--- src/rtl/fact_pkg.sv ---
// Shared definitions for the factor-selection input block: game-state codes,
// the selection FSM state type and the default top selection code.
package fact_pkg;

   localparam logic [3:0] ST_READY = 4'b0010;
   localparam logic [3:0] ST_INPUT = 4'b0100;
   localparam int         DIN_MAX  = 9;

   typedef enum logic [1:0] {
      IDLE = 2'd0,
      SEL  = 2'd1,
      CMT  = 2'd2,
      REL  = 2'd3
   } fsm_t;

endpackage

--- src/rtl/btn_debounce.sv ---
// Active-low push-button conditioner: 2-FF synchroniser followed by a
// stability counter; emits the clean pressed level and a one-cycle press pulse.
module btn_debounce #(
   parameter int DEB_CYCLES = 50000
) (
   input  logic clk,
   input  logic rst_n,
   input  logic btn_n,
   output logic level,
   output logic press
);

   localparam int CW = (DEB_CYCLES > 1) ? $clog2(DEB_CYCLES) : 1;

   logic          sync1, sync2;
   logic [CW-1:0] cnt;
   logic          sample;

   // Synchroniser resets to the released (high) level.
   always_ff @(posedge clk or negedge rst_n) begin
      if (!rst_n) begin
         sync1 <= 1'b1;
         sync2 <= 1'b1;
      end else begin
         sync1 <= btn_n;
         sync2 <= sync1;
      end
   end

   assign sample = ~sync2;

   // The DEB_CYCLES-th consecutive differing sample commits the new level.
   always_ff @(posedge clk or negedge rst_n) begin
      if (!rst_n) begin
         cnt   <= '0;
         level <= 1'b0;
         press <= 1'b0;
      end else if (sample != level) begin
         if (cnt == CW'(DEB_CYCLES - 1)) begin
            cnt   <= '0;
            level <= sample;
            press <= sample;
         end else begin
            cnt   <= cnt + 1'b1;
            press <= 1'b0;
         end
      end else begin
         cnt   <= '0;
         press <= 1'b0;
      end
   end

endmodule

--- src/rtl/factor_sel_input.sv ---
// Player-side selection of the 4-bit DIN code with commit handshake to the game FSM.
// Optional auto-repeat on held up/down buttons is enabled by FACT_AUTOREPEAT_EN.
module factor_sel_input #(
   parameter int         DEB_CYCLES = 50000,
   parameter int         DIN_MAX    = fact_pkg::DIN_MAX,
   parameter logic [3:0] ST_INPUT   = fact_pkg::ST_INPUT,
   parameter int         REPEAT_DLY = 25000000,
   parameter int         REPEAT_PER = 10000000
) (
   input  logic       CLK,
   input  logic       nRST,
   input  logic [3:0] STATE,
   input  logic       nBTN_UP,
   input  logic       nBTN_DN,
   input  logic       nBTN_OK,
   input  logic       CMT_ACK,
   output logic [3:0] DIN,
   output logic       CMT_REQ,
   output logic [3:0] CMT_DIN,
   output logic       BUSY
);

   import fact_pkg::*;

   fsm_t       st, st_n;
   logic [3:0] din_n, cdin_n, din_inc, din_dec;
   logic       req_n;
   logic       up_lvl, up_p, dn_lvl, dn_p, ok_lvl, ok_p;
   logic       up_step, dn_step;

   btn_debounce #(.DEB_CYCLES(DEB_CYCLES)) u_deb_up (
      .clk(CLK), .rst_n(nRST), .btn_n(nBTN_UP), .level(up_lvl), .press(up_p));
   btn_debounce #(.DEB_CYCLES(DEB_CYCLES)) u_deb_dn (
      .clk(CLK), .rst_n(nRST), .btn_n(nBTN_DN), .level(dn_lvl), .press(dn_p));
   btn_debounce #(.DEB_CYCLES(DEB_CYCLES)) u_deb_ok (
      .clk(CLK), .rst_n(nRST), .btn_n(nBTN_OK), .level(ok_lvl), .press(ok_p));

`ifdef FACT_AUTOREPEAT_EN
   localparam int RW = $clog2(REPEAT_DLY + 1);

   logic [1:0][RW-1:0] hold_cnt;
   logic [1:0]         rep, held;

   assign held = {dn_lvl, up_lvl};

   always_comb begin
      rep = '0;
      for (int i = 0; i < 2; i++)
         rep[i] = (st == SEL) && held[i] && (hold_cnt[i] == RW'(REPEAT_DLY));
   end

   // After the first repeat the counter restarts so the next one lands REPEAT_PER later.
   always_ff @(posedge CLK or negedge nRST) begin
      if (!nRST) begin
         hold_cnt <= '0;
      end else begin
         for (int i = 0; i < 2; i++) begin
            if (st != SEL || !held[i])
               hold_cnt[i] <= '0;
            else if (rep[i])
               hold_cnt[i] <= RW'(REPEAT_DLY - REPEAT_PER + 1);
            else
               hold_cnt[i] <= hold_cnt[i] + 1'b1;
         end
      end
   end

   assign up_step = up_p | rep[0];
   assign dn_step = dn_p | rep[1];
`else
   localparam int unused_rep = REPEAT_DLY + REPEAT_PER;
   logic unused_lvl;
   assign unused_lvl = up_lvl ^ dn_lvl;

   assign up_step = up_p;
   assign dn_step = dn_p;
`endif

   assign din_inc = (DIN == 4'(DIN_MAX)) ? 4'd0 : DIN + 4'd1;
   assign din_dec = (DIN == 4'd0) ? 4'(DIN_MAX) : DIN - 4'd1;

   always_comb begin
      st_n   = st;
      din_n  = DIN;
      req_n  = CMT_REQ;
      cdin_n = CMT_DIN;
      if (STATE != ST_INPUT) begin
         st_n  = IDLE;
         req_n = 1'b0;
      end else begin
         case (st)
            IDLE: st_n = SEL;
            SEL: begin
               // OK has priority; simultaneous up+down cancel out.
               if (ok_p) begin
                  cdin_n = DIN;
                  req_n  = 1'b1;
                  st_n   = CMT;
               end else if (up_step && !dn_step) begin
                  din_n = din_inc;
               end else if (dn_step && !up_step) begin
                  din_n = din_dec;
               end
            end
            CMT: begin
               if (CMT_ACK) begin
                  req_n = 1'b0;
                  din_n = 4'd0;
                  st_n  = REL;
               end
            end
            REL: if (!ok_lvl) st_n = SEL;
            default: st_n = IDLE;
         endcase
      end
   end

   always_ff @(posedge CLK or negedge nRST) begin
      if (!nRST) begin
         st      <= IDLE;
         DIN     <= 4'd0;
         CMT_REQ <= 1'b0;
         CMT_DIN <= 4'd0;
      end else begin
         st      <= st_n;
         DIN     <= din_n;
         CMT_REQ <= req_n;
         CMT_DIN <= cdin_n;
      end
   end

   assign BUSY = (st == CMT) || (st == REL);

endmodule

--- config.mk ---
export PLATFORM = asap7
export DESIGN_NAME = factor_sel_input
export DESIGN_NICKNAME = d
export VERILOG_FILES = /design/src/rtl/fact_pkg.sv /design/src/rtl/btn_debounce.sv /design/src/rtl/factor_sel_input.sv
export SDC_FILE = /design/constraint.sdc
export NUM_CORES = 1
export LEC_CHECK = 0
export BUFFER_PORTS_ARGS = -buffer_cell BUFx2_ASAP7_75t_R
export CORE_ASPECT_RATIO = 0.5
export CORE_MARGIN = 1
export CORE_UTILIZATION = 52
export CORNER = WC
export CTS_BUF_LIST = BUFx8_ASAP7_75t_R
export DETAILED_ROUTE_END_ITERATION = 8
export MAX_ROUTING_LAYER = M5
export PLACE_DENSITY = 0.76
export SLEW_MARGIN = 0
export SYNTH_ARGS = -nofsm -noshare
export SYNTH_HDL_FRONTEND = slang
export SYNTH_SLANG_ARGS = --single-unit
--- constraint.sdc ---
# times in ps, capacitances in fF
create_clock -name CLK -period 1080 [get_ports CLK]
set_input_delay 162 -clock CLK [delete_from_list [all_inputs] [get_ports CLK]]
set_output_delay 162 -clock CLK [all_outputs]
set_load 2 [all_outputs]
==> results.json, run 1 <==
{
  "power_density_nw_per_um2": 1650,
  "clockBufferDepth": 2,
  "drive_gt1_share_pct": 22.2,
  "grt_usage_pct": 9.61,
  "port_buffers": 19,
  "rsz0062_at_grt": "no",
  "die_x_um": 15.9,
  "max_stage_delay_ps": 122,
  "crit_chain": "OR5x2 > OR5x2 > OR5x1 > XOR2x2 > AND2x4",
  "nNetsFinal": 429,
  "die_y_um": 8.95,
  "ir_worst_vdd_mv": 0.654,
  "critPathMostFrequentCell": "OR5x2",
  "cpMaxStageDelayCell": "DFFASRHQNx1",
  "first_pass_iters": 4,
  "yosysSeqAreaShare_pct": 53.6,
  "post_cts_resized": 0,
  "critical_path_class": "flop to flop",
  "route.detailed.wl_per_inst_um": 1.67,
  "clock-root-buffer": "BUFx8",
  "crit_fanout": 6,
  "cp.arrival_ps": 585,
  "cts_setup_buffers": 0,
  "drcViolationCount": 0,
  "routed_wl_um": 791,
  "crit_path_start_kind": "flop",
  "syn_inst": 327,
  "grt_overflow": 0,
  "core_um2": 93.3,
  "clock.fmax_ghz": 1.85,
  "worst_pin_slew_ps": 234,
  "timing.hold.ws_ps": 67.6,
  "min_period_over_period_pct": 50.0,
  "start_util_pct": 53.8,
  "avgSynthCellArea_um2": 0.154,
  "min_period_ps": 540,
  "die-area_um2": 142,
  "synthesis.yosys.warnings": 1,
  "cts_made_buffers": 9,
  "hold_path.class": "flop to flop",
  "run_status": "finished, final reports clean",
  "p_leak_uw": 0.571,
  "async_reset_ff_share_pct": 100,
  "grt_pass1_vias": 3049,
  "endpoint_kind": "flop",
  "setup_tns_ps": 0,
  "cts.clk_slew.worst_paths_ps": 23,
  "fin_skew_ps": 4.17,
  "drt-vias-per-instance": 6.92,
  "cts_tree": "built",
  "synth.top_cell.area_share_pct": 53.6,
  "synth_cell_type_count": 27,
  "grt_max_degree": 48,
  "max_slew_margin_pct": 27.0,
  "row_count": 25,
  "fin_area_um2": 57.9,
  "vias": 3279,
  "grt_pass1_wl_um": 1360,
  "gp_congestion": 0.650,
  "cap_violations": 0,
  "syn_area_um2": 50.2,
  "dp_cells": 458,
  "dpl.hpwl_um": 573,
  "hold_viol": 0,
  "placed_cell_area_um2": 55.6,
  "pin_count": 20,
  "cts_hold_buf": 0,
  "cts_max_level": 3,
  "slew_viol_final": 0,
  "area_delta_synth_final_pct": 15.2,
  "synth_seq_cells": 71,
  "synth_area_leaders": "DFFASRHQNx1, AND3x1, NAND2x1, OR3x1, OR4x1",
  "cts_sinks": 71,
  "clkLatencyLatePin_ps": 75,
  "ant_nets": 0,
  "setup_violations": 0,
  "drt_iter0_drc": 76,
  "fin_cells": 474,
  "synth_top_area_cell": "DFFASRHQNx1",
  "crit_required_ps": 1125,
  "synth_flop_cell": "DFFASRHQNx1",
  "num_antenna_cells": 0
}
==> cells in the final DEF, fill, tap and decap left out, types with 3 or more instances in the layout <==
cell type	n
XNOR2x2	8
AND3x1	40
OR3x1	27
NOR2x1	3
OA21x2	9
BUFx8	11
NAND2x1	32
XOR2x2	9
OR2x2	8
INVx1	37
OAI21x1	10
AND4x1	5
OR5x1	6
TIEHIx1	71
BUFx2	19
AO32x1	3
AND2x2	15
AO21x1	4
OR4x1	16
DFFASRHQNx1	71
==> worst paths after layout <==
check | start | to | slack [ps] | cells after the start
setup / recovery | u_deb_ok.cnt[0] | u_deb_ok.cnt[15] | 540 | 5
hold / removal | u_deb_up.sync1 | u_deb_up.sync2 | 68 | 1
setup reg to reg | u_deb_ok.cnt[0] | u_deb_ok.cnt[15] | 540 | 5
hold reg to reg | u_deb_up.sync1 | u_deb_up.sync2 | 68 | 1
max in group asynchronous | nRST | u_deb_ok.sync1 | 713 | 2
min in group asynchronous | nRST | u_deb_dn.cnt[12] | 127 | 1
==> report_power, final <==
part | internal, µW | switching [µW] | leakage, µW
combinational | 2.11 | 4.12 | 0.393
sequential | 36.9 | 1.14 | 0.136
clock | 28.4 | 22.0 | 0.0420
==> routing by layer <==
metal	vias to the layer above	routed length [µm]	GRT usage, %
M1	1234	-	-
M2	1827	293	16.5
M3	186	406	15.0
M4	32	69	2.78
M5	0	22	1.89
M6	0	0	-
M7	-	0	-
==> cells by family (layout without fill, tap and decap cells) <==
family / count (synthesis) / count (layout) / synth area share (%)
AOI/OAI and AO/OA: 30 / 30 / 6.47
other: 1 / 71 / 0.0871
xor gates and xnor gates: 17 / 17 / 5.43
buffers and inverters: 46 / 73 / 4.53
DFF: 71 / 71 / 53.6
and+or+nand+nor: 162 / 162 / 29.9
==> cells in the mapped netlist, drive strengths merged, types with 3 or more instances <==
cell	n
DFFASRHQN	71
AND3	42
INV	37
NAND2	32
OR3	27
OR4	18
AND2	16
OAI21	10
BUF	9
OA21	9
XOR2	9
OR2	8
OR5	8
XNOR2	8
AND4	5
AO21	4
AO32	3
NOR2	3
==> cell type report <==
| type | count | area (µm²) |
|---|---|---|
| Sequential cell | 71 | 26.9 |
| Tie cell | 71 | 3.11 |
| Inverter | 37 | 1.62 |
| Fill cell | 456 | 35.4 |
| Tap cell | 50 | 1.46 |
| Multi-Input combinational cell | 209 | 21.0 |
| Clock buffer | 11 | 1.92 |
| Timing Repair Buffer | 20 | 1.47 |
| Clock inverter | 5 | 0.379 |
==> registers in the layout, summed over array words and instances (netlist names), 2 cells and up <==
register and count:
u_deb_dn.cnt 16, u_deb_ok.cnt 16, u_deb_up.cnt 16, CMT_DIN 4, DIN 4, st 2
==> stage by stage <==
step	util [%]	power (µW)	worst slack (ps)
after global placement	59.5	45.3	552
after floorplan	-	43.4	560
final	62.0	95.3	540
after CTS	62.0	96.0	541
after global routing	62.0	98.7	533
after detailed placement	59.5	45.5	545
==> worst max-delay path: cells and delay by family (launching register included) <==
| family | cells | cell delay (ps) |
|---|---|---|
| xor gates and xnor gates | 1 | 56 |
| and+or+nand+nor | 4 | 331 |
| DFF | 1 | 122 |
Note: power is estimated with default switching activity, not from simulation.
==> inputs of run 2 (changes only) <==
- clock period: 1080 -> 510 ps (I/O delays scaled with it)
==> run 2 against run 1 <==
Die area is the same. Critical path depth stayed put. Cell count rose by 4.2%. Setup slack lost 510 ps. Count of clock-buffer cells in the layout is 1 lower. Highest routed layer unchanged. Fmax grew 12%. Core utilization is 1.5 points higher. Clock power up 100%. Clock skew up 0.18 ps. Cell area increased by 2.4%. Wire length rose by 5.1%.
==> results.json, run 2 (synthesized netlist as in run 1, its figures left out) <==
{
  "area_delta_synth_final_pct": 17.9,
  "ant_nets": 0,
  "ir_worst_vdd_mv": 1.22,
  "fin_skew_ps": 4.35,
  "cts_sinks": 71,
  "final_cell_mix": "DFFASRHQNx1, TIEHIx1, AND3x1, BUFx2, INVx1",
  "cts_tree": "built",
  "top_regs": "u_deb_dn.cnt x16, u_deb_ok.cnt x16, u_deb_up.cnt x16",
  "min_period_over_period_pct": 94.9,
  "drive_gt1_share_pct": 25.7,
  "crit_path_start_kind": "flop",
  "gp_congestion": 0.667,
  "grt_overflow": 0,
  "combPwrFrac_pct": 8.0,
  "r2r_cells": 5,
  "num_antenna_cells": 0,
  "grt_pass1_vias": 3128,
  "rsz0062_at_grt": "no",
  "die_y_um": 8.95,
  "grt_usage_pct": 10.0,
  "route.detailed.wl_per_inst_um": 1.68,
  "crit_required_ps": 555,
  "intPower_uw": 139,
  "drt_iter0_drc": 69,
  "crit_chain": "OR5x2 > OR5x2 > OR5x1 > XOR2x2 > AND2x4",
  "dpl.hpwl_um": 600,
  "p_leak_uw": 0.595,
  "grt_max_degree": 37,
  "dr.max_layer_used": "M5",
  "first_pass_iters": 4,
  "clock-root-buffer": "BUFx8",
  "wl_m3_um": 436,
  "setup_tns_ps": 0,
  "pin_count": 20,
  "row_count": 25,
  "critical_path_class": "flop to flop",
  "port_buffers": 19,
  "p_total_uw": 198,
  "grt_pass1_wl_um": 1390,
  "seqPwrFrac_pct": 40.2,
  "drcViolationCount": 0,
  "cts_max_level": 3,
  "die_x_um": 15.9,
  "routed_wl_um": 831,
  "start_util_pct": 53.8,
  "setup_violations": 0,
  "run_status": "finished, final reports clean",
  "pre_cts_ws_ps": 29.6,
  "clkLatencyLatePin_ps": 76,
  "cp.arrival_ps": 529,
  "hold_path.class": "input pin to asynchronous set/reset pin",
  "swShare_pct": 29.6,
  "wl_m2_um": 305,
  "min_period_ps": 484,
  "cpMaxStageDelayCell": "OR5x2",
  "slew_viol_final": 0,
  "nNetsFinal": 449,
  "vias": 3360,
  "core_um2": 93.3,
  "drt-vias-per-instance": 6.80,
  "hold_viol": 0,
  "endpoint_kind": "flop",
  "post_cts_resized": 0,
  "p_switching_uw": 58.6,
  "cap_violations": 0,
  "worst_pin_slew_ps": 170,
  "clockBufferDepth": 2,
  "max_stage_delay_ps": 105,
  "cts_made_buffers": 9,
  "power_density_nw_per_um2": 3340,
  "max_slew_margin_pct": 46.7,
  "m4_length_um": 62,
  "die-area_um2": 142,
  "clock.fmax_ghz": 2.07,
  "power_frac_clock_pct": 51.8,
  "fillers": 486,
  "cts.clk_slew.worst_paths_ps": 23,
  "setup_slack_ps": 26.0,
  "critPathMostFrequentCell": "OR5x2",
  "crit_fanout": 6
}
[run 2: cell count changes in the layout (fill, tap and decap cells not counted)]
| cell | before | now |
|---|---|---|
| INVx3 | 2 | 1 |
| INVx2 | 1 | 3 |
| BUFx8 | 11 | 10 |
| BUFx2 | 19 | 38 |
| BUFx5 | 0 | 1 |
[run 2: what timing repair did]
item | in CTS | in global routing
hold buffers | 3 | 0
endpoints found under the hold margin | 3 | 0
setup buffers | 0 | 0
[run 2: final cells by class]
| type | instances | area, µm² | area share, % |
|---|---|---|---|
| Tap cell | 50 | 1.46 | 2.46 |
| Clock buffer | 10 | 1.75 | 2.95 |
| Sequential cell | 71 | 26.9 | 45.4 |
| Multi-Input combinational cell | 209 | 21.0 | 35.4 |
| Clock inverter | 6 | 0.423 | 0.714 |
| Timing Repair Buffer | 40 | 2.97 | 5.02 |
| Tie cell | 71 | 3.11 | 5.24 |
| Inverter | 37 | 1.62 | 2.73 |
[run 2: final timing paths]
| kind | from | slack (ps) | to |
|---|---|---|---|
| max | u_deb_ok.cnt[4] | 26 | u_deb_ok.cnt[15] |
| min | nRST | 26 | u_deb_up.cnt[10] |
| max reg2reg | u_deb_ok.cnt[4] | 26 | u_deb_ok.cnt[15] |
| min reg2reg | u_deb_up.sync1 | 68 | u_deb_up.sync2 |
| max in group asynchronous | nRST | 326 | u_deb_ok.cnt[8] |
| min in group CLK | nBTN_DN | 28 | u_deb_dn.sync1 |
[run 2: power groups by stage]
stage                     clock network [µW]  logic [µW]  registers [µW]
final                                    103        15.8            79.7
after global routing                     108        16.9            79.8
after CTS                                104        15.7            79.7
after detailed placement                   0        15.4            81.5
after global placement                     0        15.1            81.4
after floorplan                            0        9.23            82.0
[run 2: critical path, delay by kind of cell, from the launching register on]
kind | cells | cell delay (ps)
xor gates and xnor gates | 1 | 55
and+or+nand+nor | 4 | 305
DFF | 1 | 93
[run 2: metal layers]
layer  vias up  global-route usage [%]
M7           -                       -
M1        1274                       -
M4          31                    2.78
M3         171                    16.1
M5           0                    2.19
M6           0                       -
M2        1884                    16.4
[run 2: metrics by stage]
stage | instance area, µm² | hold WS (ps) | utilization (%) | cells
after global routing | 59.2 | 23.5 | 63.5 | 494
after global placement | 56.8 | 68.0 | 60.9 | 475
final | 59.2 | 26.3 | 63.5 | 494
after detailed placement | 56.8 | 68.4 | 60.9 | 475
after floorplan | 53.3 | 33.7 | - | 397
after CTS | 59.2 | 25.6 | 63.5 | 494
==> inputs of run 3 (changes only) <==
- CORE_ASPECT_RATIO: 0.5 -> 1.1
==> run 3 against run 2 <==
Global-route usage down 0.31 points. Core utilization up 0.85 points. Fmax up 0.17%. Clock power about the same. Critical path depth unchanged. First-iteration DRC count up 38%. Critical path type unchanged. Highest routed layer unchanged.
==> results.json, run 3 (synthesized netlist as in run 1, its figures left out) <==
{
  "run_status": "finished, final reports clean",
  "setup_tns_ps": 0,
  "timing.hold.ws_ps": 27.0,
  "r2r_cells": 5,
  "drcViolationCount": 0,
  "port_buffers": 19,
  "grt_pass1_wl_um": 1340,
  "cts_max_level": 3,
  "setup_violations": 0,
  "cts.clk_slew.worst_paths_ps": 23,
  "crit_required_ps": 554,
  "cts_sinks": 71,
  "fin_skew_ps": 4.86,
  "row_count": 37,
  "hold_start": "nBTN_UP",
  "vias": 3323,
  "min_period_over_period_pct": 94.7,
  "min_period_ps": 483,
  "seqPwrFrac_pct": 39.9,
  "power_density_nw_per_um2": 3320,
  "drt_iter0_drc": 95,
  "final_cell_mix": "DFFASRHQNx1, TIEHIx1, AND3x1, BUFx2, INVx1",
  "pin_count": 20,
  "core_um2": 93.3,
  "r2r_start": "u_deb_ok.cnt[2]",
  "cap_violations": 0,
  "grt_max_degree": 50,
  "cts_tree": "built",
  "ant_nets": 0,
  "cpMaxStageDelayCell": "OR5x2",
  "slew_viol_final": 0,
  "hold_path.class": "input pin to flop",
  "drive_gt1_share_pct": 25.6,
  "power_frac_clock_pct": 52.0,
  "hold_viol": 0,
  "crit_chain": "OR5x2 > OR5x2 > OR5x1 > XOR2x2 > AND2x4",
  "whs_path_depth": 2,
  "die_x_um": 11.4,
  "crit_fanout": 6,
  "nNetsFinal": 450,
  "clkLatencyLatePin_ps": 75,
  "combPwrFrac_pct": 8.1,
  "top_regs": "u_deb_dn.cnt x16, u_deb_ok.cnt x16, u_deb_up.cnt x16",
  "crit_path_start_kind": "flop",
  "clockBufferDepth": 2,
  "fillers": 492,
  "endpoint_kind": "flop",
  "route.detailed.wl_per_inst_um": 1.52,
  "gp_congestion": 0.579,
  "dpl.hpwl_um": 563,
  "num_antenna_cells": 0,
  "intPower_uw": 143,
  "grt_overflow": 0,
  "p_switching_uw": 56.1,
  "die_y_um": 12.3,
  "rsz0062_at_grt": "no",
  "first_pass_iters": 3,
  "clock.fmax_ghz": 2.07,
  "p_total_uw": 199,
  "fin_area_um2": 60.0,
  "cp.arrival_ps": 527,
  "grt_usage_pct": 9.69,
  "start_util_pct": 53.8,
  "post_cts_resized": 0,
  "max_slew_margin_pct": 25.0,
  "clock-root-buffer": "BUFx8",
  "critical_path_class": "flop to flop",
  "grt_pass1_vias": 3099,
  "die-area_um2": 140,
  "max_stage_delay_ps": 105,
  "min_to": "u_deb_up.sync1",
  "ir_worst_vdd_mv": 1.43,
  "worst_pin_slew_ps": 240,
  "critPathMostFrequentCell": "OR5x2",
  "placed_cell_area_um2": 57.6,
  "r2r_slack_ps": 27,
  "area_delta_synth_final_pct": 19.5,
  "p_leak_uw": 0.597,
  "r2r_end": "u_deb_ok.cnt[15]",
  "drt-vias-per-instance": 6.40,
  "swShare_pct": 28.2,
  "cts_made_buffers": 9,
  "routed_wl_um": 787
}
==> run 3: cell count changes in the layout (fill, tap and decap cells not counted) <==
cell,change
BUFx2,+1
INVx2,+1
BUFx8,+1
INVx3,-1
INVx4,-2
INVx1,+1
==> run 3: worst max-delay path by stage <==
| stage | slack, ps | start | cells after the start | endpoint |
|---|---|---|---|---|
| 2_1_floorplan | -1 | u_deb_ok.cnt[1] | 5 | u_deb_ok.cnt[15] |
| 3_3_place_gp | 35 | u_deb_ok.cnt[4] | 5 | u_deb_ok.cnt[15] |
| 3_5_place_dp | 31 | u_deb_ok.cnt[4] | 5 | u_deb_ok.cnt[15] |
| 4_1_cts | 27 | u_deb_ok.cnt[2] | 5 | u_deb_ok.cnt[15] |
| 5_1_grt | 17 | u_deb_ok.cnt[2] | 5 | u_deb_ok.cnt[15] |
| 6_report | 27 | u_deb_ok.cnt[2] | 5 | u_deb_ok.cnt[15] |
==> run 3: metrics by stage <==
step,cells,setup WS (ps),utilization [%]
global placement,500,34.8,61.7
floorplan,397,-1.39,-
global route,519,16.8,64.3
CTS,516,27.1,64.1
detailed placement,500,31.1,61.7
finish,519,26.8,64.3
==> run 3: per-layer routing <==
metal	track usage [%]	share of wire, %	wire length, µm	vias to the layer above
M7	-	0	0	-
M1	-	-	-	1276
M6	-	0	0	0
M4	2.19	8.1	64	16
M2	16.7	38	299	1894
M3	15.2	52	408	137
M5	2.44	1.8	14	0
==> run 3: critical path: cells and delay by family, from the launching register on <==
kind             cells  cell delay [ps]
AND/OR/NAND/NOR      4              303
XOR/XNOR             1               55
flip-flops           1               94
==> run 3: final cells by class <==
class,instances,area (µm²),share of cell area [%]
Tap cell,74,2.16,3.59
Sequential cell,71,26.9,44.8
Inverter,37,1.62,2.70
Multi-Input combinational cell,209,21.0,35.0
Tie cell,71,3.11,5.17
Clock buffer,11,1.92,3.21
Clock inverter,5,0.277,0.461
Timing Repair Buffer,41,3.05,5.08
==> run 3: power groups by stage <==
stage                     Combinational, µW  Sequential [µW]  Clock (µW)
after floorplan                        9.23             82.0           0
after global routing                   17.4             79.6         110
after global placement                 15.5             81.2           0
after CTS                              15.8             79.5         104
after detailed placement               15.8             81.2           0
final                                  16.1             79.5         104
==> run 3: timing repair <==
| action | 4_1_cts | 5_1_grt |
|---|---|---|
| setup buffers | 0 | 0 |
| hold buffers | 0 | 3 |
| endpoints found under the hold margin | 0 | 3 |
